==> src/rtl/peak_window_detector.sv <==
// peak_window_detector
//   Tracks the signed maximum and minimum of a decimated sample stream over one
//   symbol window. The window is framed by the shared free-running sample counter.
//   When the window closes, the block latches peak, trough and the midpoint
//   threshold, then pulses valid. If the counter wraps before the window closes,
//   the window is dropped and abort pulses.
//
//   Optional build macro: PEAK_WINDOW_POS_EN
//     defined   - peak_pos reports the in_count of the first window maximum
//     undefined - no position logic is built and peak_pos is tied to 0
//
// Ports
//   clk        system clock
//   rst        synchronous active-high reset
//   in_count   free-running symbol sample counter (+1 per clk, wraps to 0)
//   data_in    filtered signed sample
//   peak_out   window maximum, registered
//   trough_out window minimum, registered
//   thresh_out (peak+trough)>>>1, registered, rounds toward -inf
//   valid      one-cycle pulse when peak/trough/thresh update
//   abort      one-cycle pulse when a window is abandoned
//   peak_pos   in_count of the first maximum (0 when position tracking is off)

module peak_window_detector #(
  parameter int DATA_W    = 16,
  parameter int CNT_W     = 13,
  parameter int WIN_START = 96,
  parameter int WIN_END   = 4095,
  parameter int DECIM     = 2
) (
  input  logic                     clk,
  input  logic                     rst,
  input  logic [CNT_W-1:0]         in_count,
  input  logic signed [DATA_W-1:0] data_in,
  output logic signed [DATA_W-1:0] peak_out,
  output logic signed [DATA_W-1:0] trough_out,
  output logic signed [DATA_W-1:0] thresh_out,
  output logic                     valid,
  output logic                     abort,
  output logic [CNT_W-1:0]         peak_pos
);

  localparam logic [CNT_W-1:0] CntStart = CNT_W'(WIN_START);
  localparam logic [CNT_W-1:0] CntEnd   = CNT_W'(WIN_END);

  localparam int DCNT_W = (DECIM > 1) ? $clog2(DECIM) : 1;
  localparam logic [DCNT_W-1:0] DcntLast  = DCNT_W'(DECIM - 1);
  // The WIN_START sample is taken on entry, so the first ACQ cycle is one
  // step into the decimation cycle (or already a sample cycle when DECIM=1).
  localparam logic [DCNT_W-1:0] DcntFirst = (DECIM == 1) ? DCNT_W'(0) : DCNT_W'(1);

  typedef enum logic [1:0] {StIdle, StAcq, StLatch, StHold} state_e;

  state_e                   state_q;
  logic signed [DATA_W-1:0] max_q;
  logic signed [DATA_W-1:0] min_q;
  logic [DCNT_W-1:0]        dcnt_q;
  logic                     wrap_seen_q;
  logic signed [DATA_W:0]   sum;
  logic [DCNT_W-1:0]        dcnt_next;

`ifdef PEAK_WINDOW_POS_EN
  logic [CNT_W-1:0]         pos_q;
  logic [CNT_W-1:0]         peak_pos_q;
`endif

  // One extra bit so peak+trough never overflows before the halving shift.
  assign sum       = {max_q[DATA_W-1], max_q} + {min_q[DATA_W-1], min_q};
  assign dcnt_next = (dcnt_q == DcntLast) ? '0 : dcnt_q + 1'b1;

  always_ff @(posedge clk) begin
    if (rst) begin
      state_q     <= StIdle;
      max_q       <= '0;
      min_q       <= '0;
      dcnt_q      <= '0;
      wrap_seen_q <= 1'b0;
      peak_out    <= '0;
      trough_out  <= '0;
      thresh_out  <= '0;
      valid       <= 1'b0;
      abort       <= 1'b0;
`ifdef PEAK_WINDOW_POS_EN
      pos_q       <= '0;
      peak_pos_q  <= '0;
`endif
    end else begin
      valid <= 1'b0;
      abort <= 1'b0;
      unique case (state_q)
        StIdle: begin
          // Exact match only: a window already running at reset release is skipped.
          if (in_count == CntStart) begin
            max_q   <= data_in;
            min_q   <= data_in;
            dcnt_q  <= DcntFirst;
`ifdef PEAK_WINDOW_POS_EN
            pos_q   <= in_count;
`endif
            state_q <= StAcq;
          end
        end
        StAcq: begin
          if (in_count == '0) begin
            // Counter wrapped before the window closed; keep old outputs.
            abort   <= 1'b1;
            state_q <= StIdle;
          end else begin
            if (dcnt_q == '0) begin
              // Strict compares keep the first occurrence on ties.
              if (data_in > max_q) begin
                max_q <= data_in;
`ifdef PEAK_WINDOW_POS_EN
                pos_q <= in_count;
`endif
              end
              if (data_in < min_q) begin
                min_q <= data_in;
              end
            end
            dcnt_q <= dcnt_next;
            if (in_count == CntEnd) begin
              state_q <= StLatch;
            end
          end
        end
        StLatch: begin
          peak_out    <= max_q;
          trough_out  <= min_q;
          thresh_out  <= DATA_W'(sum >>> 1);
          valid       <= 1'b1;
`ifdef PEAK_WINDOW_POS_EN
          peak_pos_q  <= pos_q;
`endif
          // With WIN_END at the counter maximum the wrap lands in this cycle,
          // so HOLD must not wait for another zero.
          wrap_seen_q <= (in_count == '0);
          state_q     <= StHold;
        end
        StHold: begin
          if (in_count == '0 || wrap_seen_q) begin
            wrap_seen_q <= 1'b0;
            state_q     <= StIdle;
          end
        end
        default: state_q <= StIdle;
      endcase
    end
  end

`ifdef PEAK_WINDOW_POS_EN
  assign peak_pos = peak_pos_q;
`else
  assign peak_pos = '0;
`endif

endmodule

==> config.mk <==
export PLATFORM = asap7
export DESIGN_NAME = peak_window_detector
export DESIGN_NICKNAME = d
export VERILOG_FILES = /design/src/rtl/peak_window_detector.sv
export SDC_FILE = /design/constraint.sdc
export NUM_CORES = 1
export LEC_CHECK = 0
export BUFFER_PORTS_ARGS = -buffer_cell BUFx2_ASAP7_75t_R
export CAP_MARGIN = 20
export CELL_PAD_IN_SITES_DETAIL_PLACEMENT = 0
export CELL_PAD_IN_SITES_GLOBAL_PLACEMENT = 1
export CORE_MARGIN = 1
export CORE_UTILIZATION = 49
export CORNER = TC
export DETAILED_ROUTE_END_ITERATION = 16
export PLACE_DENSITY = 0.9
export SLEW_MARGIN = 20
export SYNTH_ARGS = -nofsm -noshare
export SYNTH_HDL_FRONTEND = slang
export SYNTH_SLANG_ARGS = --single-unit
==> constraint.sdc <==
# times in ps, capacitances in fF
create_clock -name clk -period 750 [get_ports clk]
set_clock_uncertainty 20 [all_clocks]
set_input_delay 75 -clock clk [delete_from_list [all_inputs] [get_ports clk]]
set_output_delay 75 -clock clk [all_outputs]
set_load 0.5 [all_outputs]
# After elaboration in Yosys (flattened, before gate mapping)
# Index checks and enable logic that the tools add are counted.
# word_totals
register_bits	86
latchBits	0
ram_bits	0
mem_bits_ro	0
input_bits	31
mem_count	0
# op_classes
addsub	2
mul	0
div	0
n_lt_le_gt_ge	2
n_eq_ne	12
shift	0
n_mux	22
n_bitwise	1
n_reduce_logical	11
# op_table
cell	n
2-to-1 mux 16 bit	7
case mux 16 bit (2 select lines)	2
adder 16 x 16 -> 17 bit	1
greater-than comparator 16 bit	1
< comparator 16 bit	1
equality test 13 x 12 -> 1 bit, second input constant	1
equality test 13 x 7 -> 1 bit, second input constant	1
logical NOT 13 bit	1
inequality test 2 bit, second input constant	6
AND reduction 5 bit	2
2-to-1 mux 2 bit	4
case mux 2 bit (4 select lines)	1
2-to-1 mux 1 bit	6
AND reduction 3 bit	2
equality test 2 bit, second input constant	2
case mux 1 bit (2 select lines)	2
nonzero test 2 bit	2
inequality test 3 bit, second input constant	1
equality test 2 x 1 -> 1 bit, second input constant	1
logical NOT 2 bit	1
AND reduction 2 bit	1
OR reduction 2 bit	1
adder 1 bit, second input constant	1
logical OR 1 bit	1
inverter 1 bit	1

# Logic depth before layout (Yosys ltp)
# Gate-level depths: netlist of the first run.
# logic_depth
ltp_word	5
mapped_depth	11
mapped_depth_nobuf	10

# Worst setup path after synthesis of the first run
# No wires, ideal clock.
# synth_timing
path_kind	flip-flop to flip-flop
startpoint	reg min_q[3]
endpoint	reg thresh_out[14]
setup_ps	20.1
arrival_time_ps	382.1
setup_slack_ps	327.8
path_stages_with_launch	12
period_less_slack_ps	422.2
cell_sequence	DFFHQNx1 > BUFx2 > XNOR2x2 > OR4x1 > OA221x2 > OAI21x1 > AO32x1 > MAJx2 > MAJx2 > FAx1 > NAND2x1 > OA211x2
# synth_between
elab_chain_len	1
# synth_rtl
element	line_no	text
start, declared	56	logic signed [DATA_W-1:0] min_q;
start signal, assigned	95	min_q <= data_in;
start signal, assigned	118	min_q <= data_in;
adder 16 x 16 -> 17 bit	68	assign sum = {max_q[DATA_W-1], max_q} + {min_q[DATA_W-1], min_q};
end signal, assigned	130	thresh_out <= DATA_W'(sum >>> 1);
end, declared	37	output logic signed [DATA_W-1:0] thresh_out,
# No other way between the ends.
# A chain may end at the register's enable or synchronous reset.

# Worst setup path in the final report of the first run
# layout_timing
startpoint	reg state_q[0]
endpoint	reg max_q[13]
# layout_between
elab_chain_len	3
elab_cells_between_ends	9
# layout_rtl
element	line_no	text
start, declared	54	state_e state_q;
start signal, assigned	73	state_q <= StIdle;
start signal, assigned	100	state_q <= StAcq;
start signal, assigned	107	state_q <= StIdle;
equality test 2 x 1 -> 1 bit / logical NOT 2 bit (equally long branches)	90	unique case (state_q)
inequality test 2 bit (no line) / nonzero test 2 bit (equally long branches)	n/a	
AND reduction 5 bit (no line)	n/a	
end signal, assigned	94	max_q <= data_in;
end signal, assigned	112	max_q <= data_in;
end, declared	55	logic signed [DATA_W-1:0] max_q;
# Parallel ways exist; a longest one is shown, timed or not.

==> results of run 1 <==
## path summary, 6_finish.rpt
path	from	endpoint	slack [ps]	cells after the start
setup / recovery	state_q[0]$_SDFFE_PP0P_	max_q[13]$_SDFFE_PP0P_	222	6
hold reg to reg	thresh_out[12]$_SDFFE_PP0P_	thresh_out[12]$_SDFFE_PP0P_	47	2
setup reg to reg	state_q[0]$_SDFFE_PP0P_	max_q[13]$_SDFFE_PP0P_	222	6
hold / removal	rst	wrap_seen_q$_SDFFE_PP0P_	11	2
## layout by cell type (no fill, tap or decap), types with 9 or more instances in the layout
cell type             netlist  final
OA211x2_ASAP7_75t_R        89     89
DFFHQNx1_ASAP7_75t_R       86     86
BUFx2_ASAP7_75t_R          56     82
INVx1_ASAP7_75t_R          79     78
NAND2x1_ASAP7_75t_R        41     41
AO21x1_ASAP7_75t_R         26     26
XOR2x2_ASAP7_75t_R         25     25
XNOR2x2_ASAP7_75t_R        21     21
OR4x1_ASAP7_75t_R          20     20
OR3x1_ASAP7_75t_R          16     16
OR2x2_ASAP7_75t_R          13     13
AND2x2_ASAP7_75t_R         13     13
TIELOx1_ASAP7_75t_R         1     13
MAJx2_ASAP7_75t_R          11     11
BUFx4_ASAP7_75t_R           0      9
## through the flow
stage	worst slack [ps]	std cells	hold WS, ps	util, %	instance area (um^2)
after CTS	229	718	7.93	54.0	80.8
after global placement	247	702	46.6	52.6	78.6
after detailed placement	234	702	46.2	52.6	78.6
after global routing	203	718	5.84	54.0	80.8
after floorplan	328	599	44.1	-	75.4
final	222	718	11.4	54.0	80.8
## critical path: cells and delay by family (launching register included)
| kind | cells | cell delay, ps |
|---|---|---|
| DFF | 1 | 120 |
| and+or+nand+nor | 3 | 175 |
| buffers and inverters | 1 | 88 |
| AOI/OAI and AO/OA | 2 | 113 |
## metal layers
layer	vias to the layer above	global-route usage [%]	part of all wire, %
M7	-	0	0
M6	0	0	0
M5	0	3.61	4.3
M4	81	2.30	8.1
M3	340	18.8	50
M2	2821	19.3	37
M1	2082	-	-
## cells by family (layout without fill, tap and decap cells)
group / Yosys count / count (layout) / synth area share [%]
flops: 86 / 86 / 33.5
fa+ha+maj: 13 / 13 / 2.47
simple gates: 132 / 132 / 16.5
other cells: 1 / 13 / 0.0584
xor+xnor: 46 / 46 / 9.86
buf+inv: 146 / 175 / 11.6
compound gates: 163 / 163 / 26.0
## power by group through the flow
stage | Combinational [mW] | Clock [mW] | Sequential, mW
floorplan | 0.00997 | 0 | 0.141
global placement | 0.0136 | 0 | 0.141
detailed placement | 0.0138 | 0 | 0.141
CTS | 0.0139 | 0.103 | 0.135
global route | 0.0147 | 0.107 | 0.135
finish | 0.0140 | 0.102 | 0.135
## state kept, by name, indices dropped and copies added, names as in the netlist
name         count
state_q          2
peak_out        16
max_q           16
wrap_seen_q      1
dcnt_q           1
min_q           16
thresh_out      16
abort            1
valid            1
trough_out      16
## layout make-up
type                       instances  area (um^2)  share of cell area [%]
tie                               13        0.569                   0.703
tap                               90         2.62                    3.25
sequential                        86         25.1                    31.0
multi-input combinational        354         41.0                    50.8
clock buffer                      16         2.23                    2.76
inverter                          79         3.47                    4.29
timing repair buffer              80         5.83                    7.21
==> flow_summary.rst, run 1 <==
.. list-table::
   :header-rows: 1

   * - Metric
     - Value
   * - Cell Chain, Critical Path
     - INVx1 -> NAND2x1 -> OR5x1 -> AOI21x1 -> NOR3x1 -> OA211x2
   * - Library cell with the highest instance count after synthesis
     - OA211x2_ASAP7_75t_R
   * - Via-to-Cell Ratio
     - 7.42
   * - Int Power
     - 198 uW
   * - Worst min path class
     - in -> reg
   * - Synthesized instance count
     - 587
   * - Insertion delay to the later sink of the worst-skew pair
     - 65 ps
   * - Synthesis-stage register bit count
     - 86
   * - Post-synth cell types
     - 37
   * - Overall Global Routing Usage
     - 9.08%
   * - Hold-fix buffers, CTS
     - 0
   * - Static power due to leakage
     - 81.2 nW
   * - DIE AREA
     - 206 um^2
   * - Clk root buf
     - BUFx4_ASAP7_75t_R
   * - Detailed Route Iter0 Violations
     - 147
   * - Gate power share
     - 5.6%
   * - Post-synthesis instance area
     - 74.8 um^2
   * - Total grt overflow
     - 0
   * - Maximum VDD drop
     - 0.00142 V
   * - Most common library cells after synthesis
     - OA211x2_ASAP7_75t_R, DFFHQNx1_ASAP7_75t_R, INVx1_ASAP7_75t_R, BUFx2_ASAP7_75t_R, NAND2x1_ASAP7_75t_R
   * - Share of final-layout standard cells stronger than drive strength 1
     - 46.3%
   * - Antenna-violating nets left
     - 0
   * - Maximum clock rate
     - 1890 MHz
   * - Crit Path Class
     - reg -> reg
   * - Top cells by area in the synthesized netlist
     - DFFHQNx1_ASAP7_75t_R, OA211x2_ASAP7_75t_R, BUFx2_ASAP7_75t_R, XOR2x2_ASAP7_75t_R, NAND2x1_ASAP7_75t_R
   * - Routed WL
     - 1.51 mm
   * - Floorplan die height
     - 14.4 um
   * - Core box area
     - 150 um^2
   * - Worst slew margin relative to its limit
     - 21.1%
   * - Total Power
     - 251 uW
   * - Unrepaired setup endpoints after global routing
     - no
   * - DRC violation count after routing
     - 0
   * - Startpoint class of the critical path
     - flop
   * - Number of primary I/O pins
     - 94
   * - CTS tree
     - done
   * - Via count
     - 5324
   * - Relative contribution of the clock network to total power
     - 40.7%
   * - Area growth from synthesis to layout
     - 8.03%
   * - Final Setup Violations
     - 0
   * - CP Data Required Time
     - 789 ps
   * - Period minus WS final
     - 528 ps
   * - # diodes
     - 0
   * - Number of buffers inserted by post-CTS setup repair
     - 0
   * - Area fraction of the dominant cell type after synthesis
     - 33.5%
   * - Placed wire-length estimate after detailed placement
     - 1.13 mm
   * - Cts bufs inserted
     - 9
   * - Worst-path fanout max
     - 26
   * - X dimension of the die
     - 14.4 um
   * - Category of the worst setup path capture point
     - flop
   * - Sequential cell fraction of total power
     - 53.7%
   * - Critical Path Slowest Stage Cell
     - DFFHQNx1_ASAP7_75t_R
   * - Number of clock sinks
     - 86
   * - Tightest Pin Transition
     - 252 ps
   * - M2 wire length
     - 562 um
   * - Pins over their slew limit
     - 0
   * - Starting Density
     - 50.0%
   * - Largest net degree at the start of global routing
     - 83
   * - Final hold vios
     - 0
   * - Final weighted congestion of routability-driven global placement
     - 0.553
   * - Wire length per cell after detailed routing
     - 2.11 um
   * - Power density cells
     - 3100 nW/um^2
   * - Predominant post-synthesis flop cell
     - DFFHQNx1_ASAP7_75t_R
   * - Maximum count of clock buffers along a single path
     - 2
   * - Final-stage net count
     - 656
   * - Cells resized by post-CTS repair
     - 0
   * - Clock transition at the registers of the reported paths
     - 27 ps
   * - Fraction of synthesis flops using an asynchronous set or reset pin
     - 0%
   * - Detailed-routing iteration count for the pre-antenna-repair pass
     - 4
   * - Number of rows created at floorplan
     - 45
   * - Net switching power of the design
     - 53.3 uW
   * - Number of filler instances in the final layout
     - 785
   * - Sum Neg Setup Slack
     - 0 ps
   * - Final period util
     - 70.4%
   * - H-tree Lvls
     - 3
   * - Highest cell delay on the worst timing path
     - 120 ps
   * - Sequential element share of the synthesized area
     - 33.5%
   * - Warnings from Yosys
     - 1
   * - Vias in the first global route
     - 5013
   * - Routed length on M3
     - 764 um
   * - Mean instance size in the synthesized netlist
     - 0.127 um^2
   * - Cell taking the most area after synthesis
     - DFFHQNx1_ASAP7_75t_R
   * - Port-buffer cells
     - 80
   * - Switching Fraction
     - 21.2%
   * - Arr. time, crit path
     - 567 ps
   * - Routed length on M4
     - 122 um
   * - First-pass GRT wire length
     - 2.44 mm
   * - Status
     - finished, final reports clean
   * - MaxCap Viol Count
     - 0
(Power assumes the default switching activity.)
==> run 2: changes to the inputs <==
--- a/config.mk
+++ b/config.mk
@@ -5,15 +5,16 @@
 export SDC_FILE = /design/constraint.sdc
 export NUM_CORES = 1
 export LEC_CHECK = 0
+export ABC_AREA = 1
 export BUFFER_PORTS_ARGS = -buffer_cell BUFx2_ASAP7_75t_R
 export CAP_MARGIN = 20
 export CELL_PAD_IN_SITES_DETAIL_PLACEMENT = 0
 export CELL_PAD_IN_SITES_GLOBAL_PLACEMENT = 1
 export CORE_MARGIN = 1
-export CORE_UTILIZATION = 49
+export CORE_UTILIZATION = 45
 export CORNER = TC
 export DETAILED_ROUTE_END_ITERATION = 16
-export PLACE_DENSITY = 0.9
+export PLACE_DENSITY = 0.84
 export SLEW_MARGIN = 20
 export SYNTH_ARGS = -nofsm -noshare
 export SYNTH_HDL_FRONTEND = slang
==> constraint.sdc (replaced) <==
# times in ps, capacitances in fF
create_clock -name clk -period 540 [get_ports clk]
set_clock_uncertainty 20 [all_clocks]
set_input_delay 54 -clock clk [delete_from_list [all_inputs] [get_ports clk]]
set_output_delay 54 -clock clk [all_outputs]
set_load 0.5 [all_outputs]
==> flow_summary.rst, run 2 <==
.. list-table::
   :header-rows: 1

   * - Metric
     - Value
   * - Status
     - finished, final reports clean
   * - X dimension of the die
     - 15.6 um (+8.8%)
   * - Vias in the first global route
     - 5288 (+5.5%)
   * - Relative contribution of the clock network to total power
     - 39.5% (-1.2 points)
   * - Critical Path Slowest Stage Cell
     - DFFHQNx1_ASAP7_75t_R
   * - Area used by multi-input combinational logic
     - 48.5 um^2 (+18%)
   * - Library cell with the highest instance count after synthesis
     - INVx1_ASAP7_75t_R
   * - Crit Path Class
     - reg -> reg
   * - Category of the worst setup path capture point
     - flop
   * - Wire length per cell after detailed routing
     - 1.75 um (-17%)
   * - Clock transition at the registers of the reported paths
     - 26 ps (about the same)
   * - Finished Layout Cells
     - 875 (+22%)
   * - Port-buffer cells
     - 80 (unchanged)
   * - Cell Chain, Critical Path
     - XOR2x2 -> NAND2x1 -> NOR2x1 -> NAND2x1 -> AOI21x1 -> AOI21x1 -> OAI21x1 -> AO21x1 -> FAx1 -> AO21x1 -> AOI21x1
   * - Sequential Area
     - 25.1 um^2 (unchanged)
   * - CP Data Required Time
     - 571 ps (-218 ps)
   * - Tightest Pin Transition
     - 191 ps (-61.7 ps)
   * - Worst-path fanout max
     - 6 (-77%)
   * - Final hold vios
     - 0 (unchanged)
   * - Placed wire-length estimate after detailed placement
     - 1.19 mm (+5.6%)
   * - Buf+Inv Stages, Crit Path
     - 0 (-1)
   * - Delay-heaviest family, CP
     - compound AO/OA/AOI/OAI gates
   * - Number of rows created at floorplan
     - 50 (+11%)
   * - Core box area
     - 183 um^2 (+22%)
   * - Cts bufs inserted
     - 9 (unchanged)
   * - Startpoint class of the critical path
     - flop
   * - Net switching power of the design
     - 81.5 uW (+53%)
   * - Worst min path class
     - in -> reg
   * - Pins over their slew limit
     - 0 (unchanged)
   * - Post-synthesis instance area
     - 83.5 um^2 (+12%)
   * - Via count
     - 5556 (+4.4%)
   * - Warnings from Yosys
     - 1 (unchanged)
   * - Cell taking the most area after synthesis
     - DFFHQNx1_ASAP7_75t_R
   * - Worst r2r dst
     - thresh_out[14]$_SDFFE_PP0P_
   * - Unrepaired setup endpoints after global routing
     - no
   * - Post-layout instance area
     - 91.9 um^2 (+14%)
   * - Setup slack on the worst flop-to-flop path
     - 164 ps (-58 ps)
   * - DIE AREA
     - 244 um^2 (+18%)
   * - Switching Fraction
     - 23.0% (+1.7 points)
   * - Final weighted congestion of routability-driven global placement
     - 0.558 (+0.81%)
   * - Static power due to leakage
     - 94.2 nW (+16%)
   * - Cells after DPL
     - 858 (+22%)
   * - Arr. time, crit path
     - 407 ps (-160 ps)
   * - Worst setup path startpoint
     - max_q[6]$_SDFFE_PP0P_
   * - Highest cell delay on the worst timing path
     - 80 ps (-39 ps)
   * - MaxCap Viol Count
     - 0 (unchanged)
   * - Number of buffers inserted by post-CTS setup repair
     - 0 (unchanged)
   * - Synthesized instance count
     - 703 (+20%)
   * - FF-to-FF path depth
     - 11 (+5)
   * - Worst reg2reg startpoint
     - max_q[6]$_SDFFE_PP0P_
   * - Period minus WS final
     - 376 ps (-152 ps)
   * - Detailed Route Iter0 Violations
     - 78 (-47%)
   * - Area growth from synthesis to layout
     - 10.1%
   * - Insertion delay to the later sink of the worst-skew pair
     - 66 ps (about the same)
   * - Critical path depth in cells
     - 11 (+5)
   * - DRC violation count after routing
     - 0 (unchanged)
   * - Power density cells
     - 3860 nW/um^2 (+24%)
   * - Fraction of synthesis flops using an asynchronous set or reset pin
     - 0% (unchanged)
   * - Final-stage net count
     - 803 (+22%)
   * - Via-to-Cell Ratio
     - 6.35 (-14%)
   * - Slack of the critical path
     - 164 ps (-58.0 ps)
   * - Top cells by area in the synthesized netlist
     - DFFHQNx1_ASAP7_75t_R, OA21x2_ASAP7_75t_R, OAI21x1_ASAP7_75t_R, INVx1_ASAP7_75t_R, NOR2x2_ASAP7_75t_R
   * - Int Power
     - 273 uW (+38%)
   * - Post-synth cell types
     - 36 (-2.7%)
   * - Most frequent cell on the critical path
     - AOI21x1_ASAP7_75t_R
   * - Maximum count of clock buffers along a single path
     - 2 (unchanged)
   * - Number of primary I/O pins
     - 94 (unchanged)
   * - Clk root buf
     - BUFx4_ASAP7_75t_R
   * - # diodes
     - 0 (unchanged)
   * - Starting Density
     - 45.6% (-4.4 points)
   * - Final period util
     - 69.7% (-0.76 points)
   * - Largest net degree at the start of global routing
     - 51 (-39%)
   * - Worst slew margin relative to its limit
     - 40.4% (+19 points)
   * - H-tree Lvls
     - 3 (unchanged)
   * - Synthesis-stage register bit count
     - 86 (unchanged)
   * - Overall Global Routing Usage
     - 7.82% (-1.3 points)
   * - First-pass GRT wire length
     - 2.49 mm (+2.1%)
   * - Sum Neg Setup Slack
     - 0 ps (unchanged)
   * - Total grt overflow
     - 0 (unchanged)
   * - Number of clock sinks
     - 86 (unchanged)
   * - Worst setup endpoint
     - thresh_out[14]$_SDFFE_PP0P_
   * - Most frequent standard cell in the layout excluding fill and tap cells
     - INVx1_ASAP7_75t_R
   * - Hold_ws
     - 10.7 ps (-0.756 ps)
   * - Floorplan die height
     - 15.6 um (+8.8%)
   * - Mean instance size in the synthesized netlist
     - 0.119 um^2 (-6.9%)
   * - Gate power share
     - 7.7% (+2.1 points)
   * - Maximum VDD drop
     - 0.00140 V (-0.92%)
   * - Final Setup Violations
     - 0 (unchanged)
   * - Most common library cells after synthesis
     - INVx1_ASAP7_75t_R, DFFHQNx1_ASAP7_75t_R, OA21x2_ASAP7_75t_R, OAI21x1_ASAP7_75t_R, NOR2x1_ASAP7_75t_R
   * - CTS tree
     - done
   * - Most frequent cells in the layout
     - INVx1_ASAP7_75t_R, OA21x2_ASAP7_75t_R, DFFHQNx1_ASAP7_75t_R, BUFx2_ASAP7_75t_R, OAI21x1_ASAP7_75t_R
   * - DP Area
     - 89.6 um^2 (+14%)
   * - Worst setup timing slack at the placement stage
     - 164 ps (-70.7 ps)
   * - Number of filler instances in the final layout
     - 1027 (+31%)
   * - Area fraction of the dominant cell type after synthesis
     - 30.0% (-3.5 points)
   * - Antenna-violating nets left
     - 0 (unchanged)
   * - Routed WL
     - 1.53 mm (+0.86%)
   * - Sequential element share of the synthesized area
     - 30.0% (-3.5 points)
   * - Cells resized by post-CTS repair
     - 0 (unchanged)
   * - Share of final-layout standard cells stronger than drive strength 1
     - 41.2% (-5.2 points)
   * - Maximum clock rate
     - 2660 MHz (+40%)
   * - Detailed-routing iteration count for the pre-antenna-repair pass
     - 4 (unchanged)
   * - Sequential cell fraction of total power
     - 52.8% (-0.9 points)
   * - Predominant post-synthesis flop cell
     - DFFHQNx1_ASAP7_75t_R
-- run 2: worst min-delay path by stage --
stage | from | to | slack (ps) | cells past startpoint
3_5_place_dp | thresh_out[14]$_SDFFE_PP0P_ | thresh_out[14]$_SDFFE_PP0P_ | 33 | 1
4_1_cts | rst | dcnt_q$_SDFFE_PP0P_ | 8 | 3
2_1_floorplan | thresh_out[0]$_SDFFE_PP0P_ | thresh_out[0]$_SDFFE_PP0P_ | 31 | 1
3_3_place_gp | thresh_out[0]$_SDFFE_PP0P_ | thresh_out[0]$_SDFFE_PP0P_ | 33 | 1
5_1_grt | rst | dcnt_q$_SDFFE_PP0P_ | 7 | 3
6_report | rst | dcnt_q$_SDFFE_PP0P_ | 11 | 3
-- run 2: power groups by stage --
stage	sequential (mW)	combinational [mW]	clock (mW)
global placement	0.195	0.0272	0
detailed placement	0.195	0.0274	0
global route	0.187	0.0290	0.148
CTS	0.187	0.0275	0.142
floorplan	0.195	0.0214	0
finish	0.187	0.0275	0.140
-- run 2: cell type report --
class                   count  share of cell area (%)
flip-flops and latches     86                    27.3
tie cells                  13                   0.619
multi-input cells         435                    52.8
repair buffers             85                    6.87
well taps                 100                    3.17
inverters                 140                    6.87
clock buffers              16                    2.38
-- run 2: through the flow --
| step | util [%] | power (mW) |
|---|---|---|
| 2_1_floorplan | - | 0.217 |
| 3_3_place_gp | 49.0 | 0.223 |
| 3_5_place_dp | 49.0 | 0.223 |
| 4_1_cts | 50.2 | 0.357 |
| 5_1_grt | 50.2 | 0.364 |
| 6_report | 50.2 | 0.355 |
-- run 2: kinds of logic after synthesis --
| kind of cell | share of synthesized area [%] |
|---|---|
| AOI/OAI and AO/OA | 26.3 |
| xor gates and xnor gates | 6.97 |
| adders and majority gates | 1.27 |
| buffers and inverters | 11.8 |
| DFF | 30.0 |
| other | 0.0524 |
| and+or+nand+nor | 23.6 |
-- run 2: repair_timing --
item	CTS	global route
setup endpoints to repair	0	0
hold endpoints to repair	3	0
hold buffers	1	0
-- run 2: per-layer routing --
layer / wire length, um / global-route usage, %
M7: 0 / 0
M6: 0 / 0
M5: 55 / 2.44
M4: 103 / 2.19
M3: 737 / 15.5
M2: 631 / 17.9
-- run 2: worst register-to-register path, stage by stage, from the launching register on --
cell and delay, ps:
DFFHQNx1_ASAP7_75t_R 80, XOR2x2_ASAP7_75t_R 46, NAND2x1_ASAP7_75t_R 21, NOR2x1_ASAP7_75t_R 16, NAND2x1_ASAP7_75t_R 16, AOI21x1_ASAP7_75t_R 13
AOI21x1_ASAP7_75t_R 19, OAI21x1_ASAP7_75t_R 17, AO21x1_ASAP7_75t_R 29, FAx1_ASAP7_75t_R 43, AO21x1_ASAP7_75t_R 28, AOI21x1_ASAP7_75t_R 13
==> run 3: changes to the inputs <==
--- a/config.mk
+++ b/config.mk
@@ -5,16 +5,16 @@
 export SDC_FILE = /design/constraint.sdc
 export NUM_CORES = 1
 export LEC_CHECK = 0
-export ABC_AREA = 1
+export ABC_AREA = 0
 export BUFFER_PORTS_ARGS = -buffer_cell BUFx2_ASAP7_75t_R
 export CAP_MARGIN = 20
 export CELL_PAD_IN_SITES_DETAIL_PLACEMENT = 0
 export CELL_PAD_IN_SITES_GLOBAL_PLACEMENT = 1
 export CORE_MARGIN = 1
-export CORE_UTILIZATION = 45
+export CORE_UTILIZATION = 41
 export CORNER = TC
 export DETAILED_ROUTE_END_ITERATION = 16
-export PLACE_DENSITY = 0.84
+export PLACE_DENSITY = 0.81
 export SLEW_MARGIN = 20
 export SYNTH_ARGS = -nofsm -noshare
 export SYNTH_HDL_FRONTEND = slang
==> constraint.sdc (replaced) <==
# times in ps, capacitances in fF
create_clock -name clk -period 340 [get_ports clk]
set_clock_uncertainty 20 [all_clocks]
set_input_delay 34 -clock clk [delete_from_list [all_inputs] [get_ports clk]]
set_output_delay 34 -clock clk [all_outputs]
set_load 0.5 [all_outputs]
==> flow_summary.rst, run 3 (synthesis gave the netlist of run 1 again) <==
.. list-table::
   :header-rows: 1

   * - Metric
     - Value
   * - Worst Min Path Start
     - data_in[8]
   * - # diodes
     - 0 (unchanged)
   * - Number of clock sinks
     - 86 (unchanged)
   * - MaxCap Viol Count
     - 0 (unchanged)
   * - Most frequent cells in the layout
     - BUFx2_ASAP7_75t_R, OA211x2_ASAP7_75t_R, BUFx3_ASAP7_75t_R, DFFHQNx1_ASAP7_75t_R, INVx1_ASAP7_75t_R
   * - Largest net degree at the start of global routing
     - 57 (+12%)
   * - Static power due to leakage
     - 105 nW (+11%)
   * - Arr. time, crit path
     - 442 ps (+35 ps)
   * - CTS tree
     - done
   * - Finished Layout Cells
     - 850 (-2.9%)
   * - Final weighted congestion of routability-driven global placement
     - 0.563 (+0.93%)
   * - Maximum VDD drop
     - 0.00259 V (+84%)
   * - Cell Chain, Critical Path
     - OA211x2 -> OR3x1 -> OA221x2 -> OAI21x1 -> AO32x1 -> MAJx2 -> MAJx2 -> FAx1 -> NAND2x1 -> OA211x2
   * - Core box area
     - 178 um^2 (-2.8%)
   * - Delay-heaviest family, CP
     - compound AO/OA/AOI/OAI gates
   * - Number of primary I/O pins
     - 94 (unchanged)
   * - Period minus WS final
     - 407 ps (+31.1 ps)
   * - Relative contribution of the clock network to total power
     - 38.5% (-1.0 points)
   * - Critical Path Slowest Stage Cell
     - DFFHQNx1_ASAP7_75t_R
   * - Vias in the first global route
     - 5577 (+5.5%)
   * - Overall Global Routing Usage
     - 8.70% (+0.87 points)
   * - Worst hold path cell count
     - 3 (unchanged)
   * - Highest cell delay on the worst timing path
     - 66 ps (-15 ps)
   * - Worst r2r dst
     - thresh_out[14]$_SDFFE_PP0P_
   * - Maximum clock rate
     - 2460 MHz (-7.6%)
   * - Switching Fraction
     - 24.5% (+1.5 points)
   * - Worst min path class
     - in -> reg
   * - Final Setup Violations
     - 38 (+38)
   * - Category of the worst setup path capture point
     - flop
   * - Share of the core filled with cells
     - 51.9% (+1.7 points)
   * - Unrepaired setup endpoints after global routing
     - yes
   * - Final hold vios
     - 0 (unchanged)
   * - Starting Density
     - 42.1% (-3.6 points)
   * - Routed WL
     - 1.73 mm (+13%)
   * - Clock transition at the registers of the reported paths
     - 29 ps (+3 ps)
   * - Number of rows created at floorplan
     - 49 (-2.0%)
   * - Cells after DPL
     - 800 (-6.8%)
   * - Cts bufs inserted
     - 9 (unchanged)
   * - Final-stage net count
     - 780 (-2.9%)
   * - Most frequent standard cell in the layout excluding fill and tap cells
     - BUFx2_ASAP7_75t_R
   * - Total grt overflow
     - 0 (unchanged)
   * - Final period util
     - 120% (+50 points)
   * - Area growth from synthesis to layout
     - 23.5%
   * - Via-to-Cell Ratio
     - 6.99 (+10%)
   * - Floorplan die height
     - 15.5 um (-0.70%)
   * - Startpoint class of the critical path
     - flop
   * - Wire length per cell after detailed routing
     - 2.03 um (+16%)
   * - Sequential cell fraction of total power
     - 54.3% (+1.5 points)
   * - Tightest Pin Transition
     - 82.8 ps (-108 ps)
   * - Sum Neg Setup Slack
     - -849 ps (-849 ps)
   * - Detailed-routing iteration count for the pre-antenna-repair pass
     - 4 (unchanged)
   * - Critical path depth in cells
     - 10 (-1)
   * - DRC violation count after routing
     - 0 (unchanged)
   * - DIE AREA
     - 241 um^2 (-1.4%)
   * - Worst reg2reg startpoint
     - max_q[1]$_SDFFE_PP0P_
   * - Via count
     - 5944 (+7.0%)
   * - Endpoint with the worst hold slack
     - min_q[8]$_SDFFE_PP0P_
   * - Slack of the critical path
     - -67.2 ps (-231 ps)
   * - Net switching power of the design
     - 134 uW (+65%)
   * - Power density cells
     - 5920 nW/um^2 (+53%)
   * - Share of final-layout standard cells stronger than drive strength 1
     - 55.9% (+15 points)
   * - Int Power
     - 413 uW (+51%)
   * - Worst slew margin relative to its limit
     - 74.1% (+34 points)
   * - Maximum count of clock buffers along a single path
     - 2 (unchanged)
   * - Crit Path Class
     - reg -> reg
   * - Insertion delay to the later sink of the worst-skew pair
     - 67 ps (about the same)
   * - First-pass GRT wire length
     - 2.70 mm (+8.6%)
   * - Post-layout instance area
     - 92.4 um^2 (+0.56%)
   * - Clk root buf
     - BUFx4_ASAP7_75t_R
   * - Gate power share
     - 7.2% (-0.5 points)
   * - Buf+Inv Stages, Crit Path
     - 0 (unchanged)
   * - Setup slack on the worst flop-to-flop path
     - -67 ps (-231 ps)
   * - CP Data Required Time
     - 375 ps (-196 ps)
   * - Detailed Route Iter0 Violations
     - 156 (+100%)
   * - Status
     - finished, violations left
   * - Worst setup path startpoint
     - max_q[1]$_SDFFE_PP0P_
   * - Port-buffer cells
     - 80 (unchanged)
   * - Violated checks
     - negative setup slack
   * - Pins over their slew limit
     - 0 (unchanged)
   * - Worst-path fanout max
     - 4 (-2)
   * - X dimension of the die
     - 15.5 um (-0.70%)
   * - Placed wire-length estimate after detailed placement
     - 1.33 mm (+12%)
   * - FF-to-FF path depth
     - 10 (-1)
   * - Antenna-violating nets left
     - 0 (unchanged)
   * - H-tree Lvls
     - 3 (unchanged)
   * - DP Area
     - 87.5 um^2 (-2.4%)
[run 3: worst register-to-register path, delay by kind of cell (launching register included)]
family          cells  stage delay, ps
fa+ha+maj           3              98
flops               1              66
simple gates        2              50
compound gates      5             161
[run 3: layout make-up]
class / count / area [um^2]
Timing Repair Buffer: 204 / 17.0
Tap cell: 98 / 2.86
Sequential cell: 86 / 25.1
Tie cell: 13 / 0.569
Clock buffer: 12 / 1.59
Fill cell: 946 / 85.5
Multi-Input combinational cell: 354 / 41.4
Clock inverter: 4 / 0.423
Inverter: 79 / 3.50
[run 3: power by group through the flow]
| stage | sequential [mW] | combinational [mW] | clock (mW) |
|---|---|---|---|
| final | 0.297 | 0.0396 | 0.210 |
| after global routing | 0.297 | 0.0414 | 0.222 |
| after CTS | 0.297 | 0.0383 | 0.213 |
| after detailed placement | 0.310 | 0.0344 | 0 |
| after global placement | 0.310 | 0.0340 | 0 |
| after floorplan | 0.310 | 0.0219 | 0 |
[run 3: stage by stage]
step / power (mW) / setup WS (ps) / hold slack [ps]
floorplan: 0.332 / -65.8 / 11.2
global route: 0.560 / -76.4 / 1.68
CTS: 0.548 / -65.8 / 0.0824
global placement: 0.344 / -60.8 / 39.6
finish: 0.547 / -67.2 / 5.01
detailed placement: 0.345 / -65.1 / 40.1
[run 3: worst max path at each step]
stage / endpoint / slack (ps)
after global routing: thresh_out[14]$_SDFFE_PP0P_ / -76
after global placement: thresh_out[14]$_SDFFE_PP0P_ / -61
after floorplan: thresh_out[14]$_SDFFE_PP0P_ / -66
after CTS: thresh_out[14]$_SDFFE_PP0P_ / -66
final: thresh_out[14]$_SDFFE_PP0P_ / -67
after detailed placement: thresh_out[14]$_SDFFE_PP0P_ / -65
[run 3: layer usage]
metal / vias up / wire, um / track usage (%)
M4: 79 / 109 / 1.88
M2: 3236 / 627 / 17.7
M6: 0 / 0 / 0
M3: 300 / 912 / 19.1
M7: - / 0 / 0
M1: 2329 / - / -
M5: 0 / 76 / 3.31
[run 3: what timing repair did]
item                                   in CTS  in global routing
gates cloned                                0                  2
endpoints found under the hold margin      18                  4
setup endpoints to repair                  38                 38
pin swaps                                   2                  8
hold buffers                               19                  4
setup buffers                               3                  7
resized for setup                           5                  4
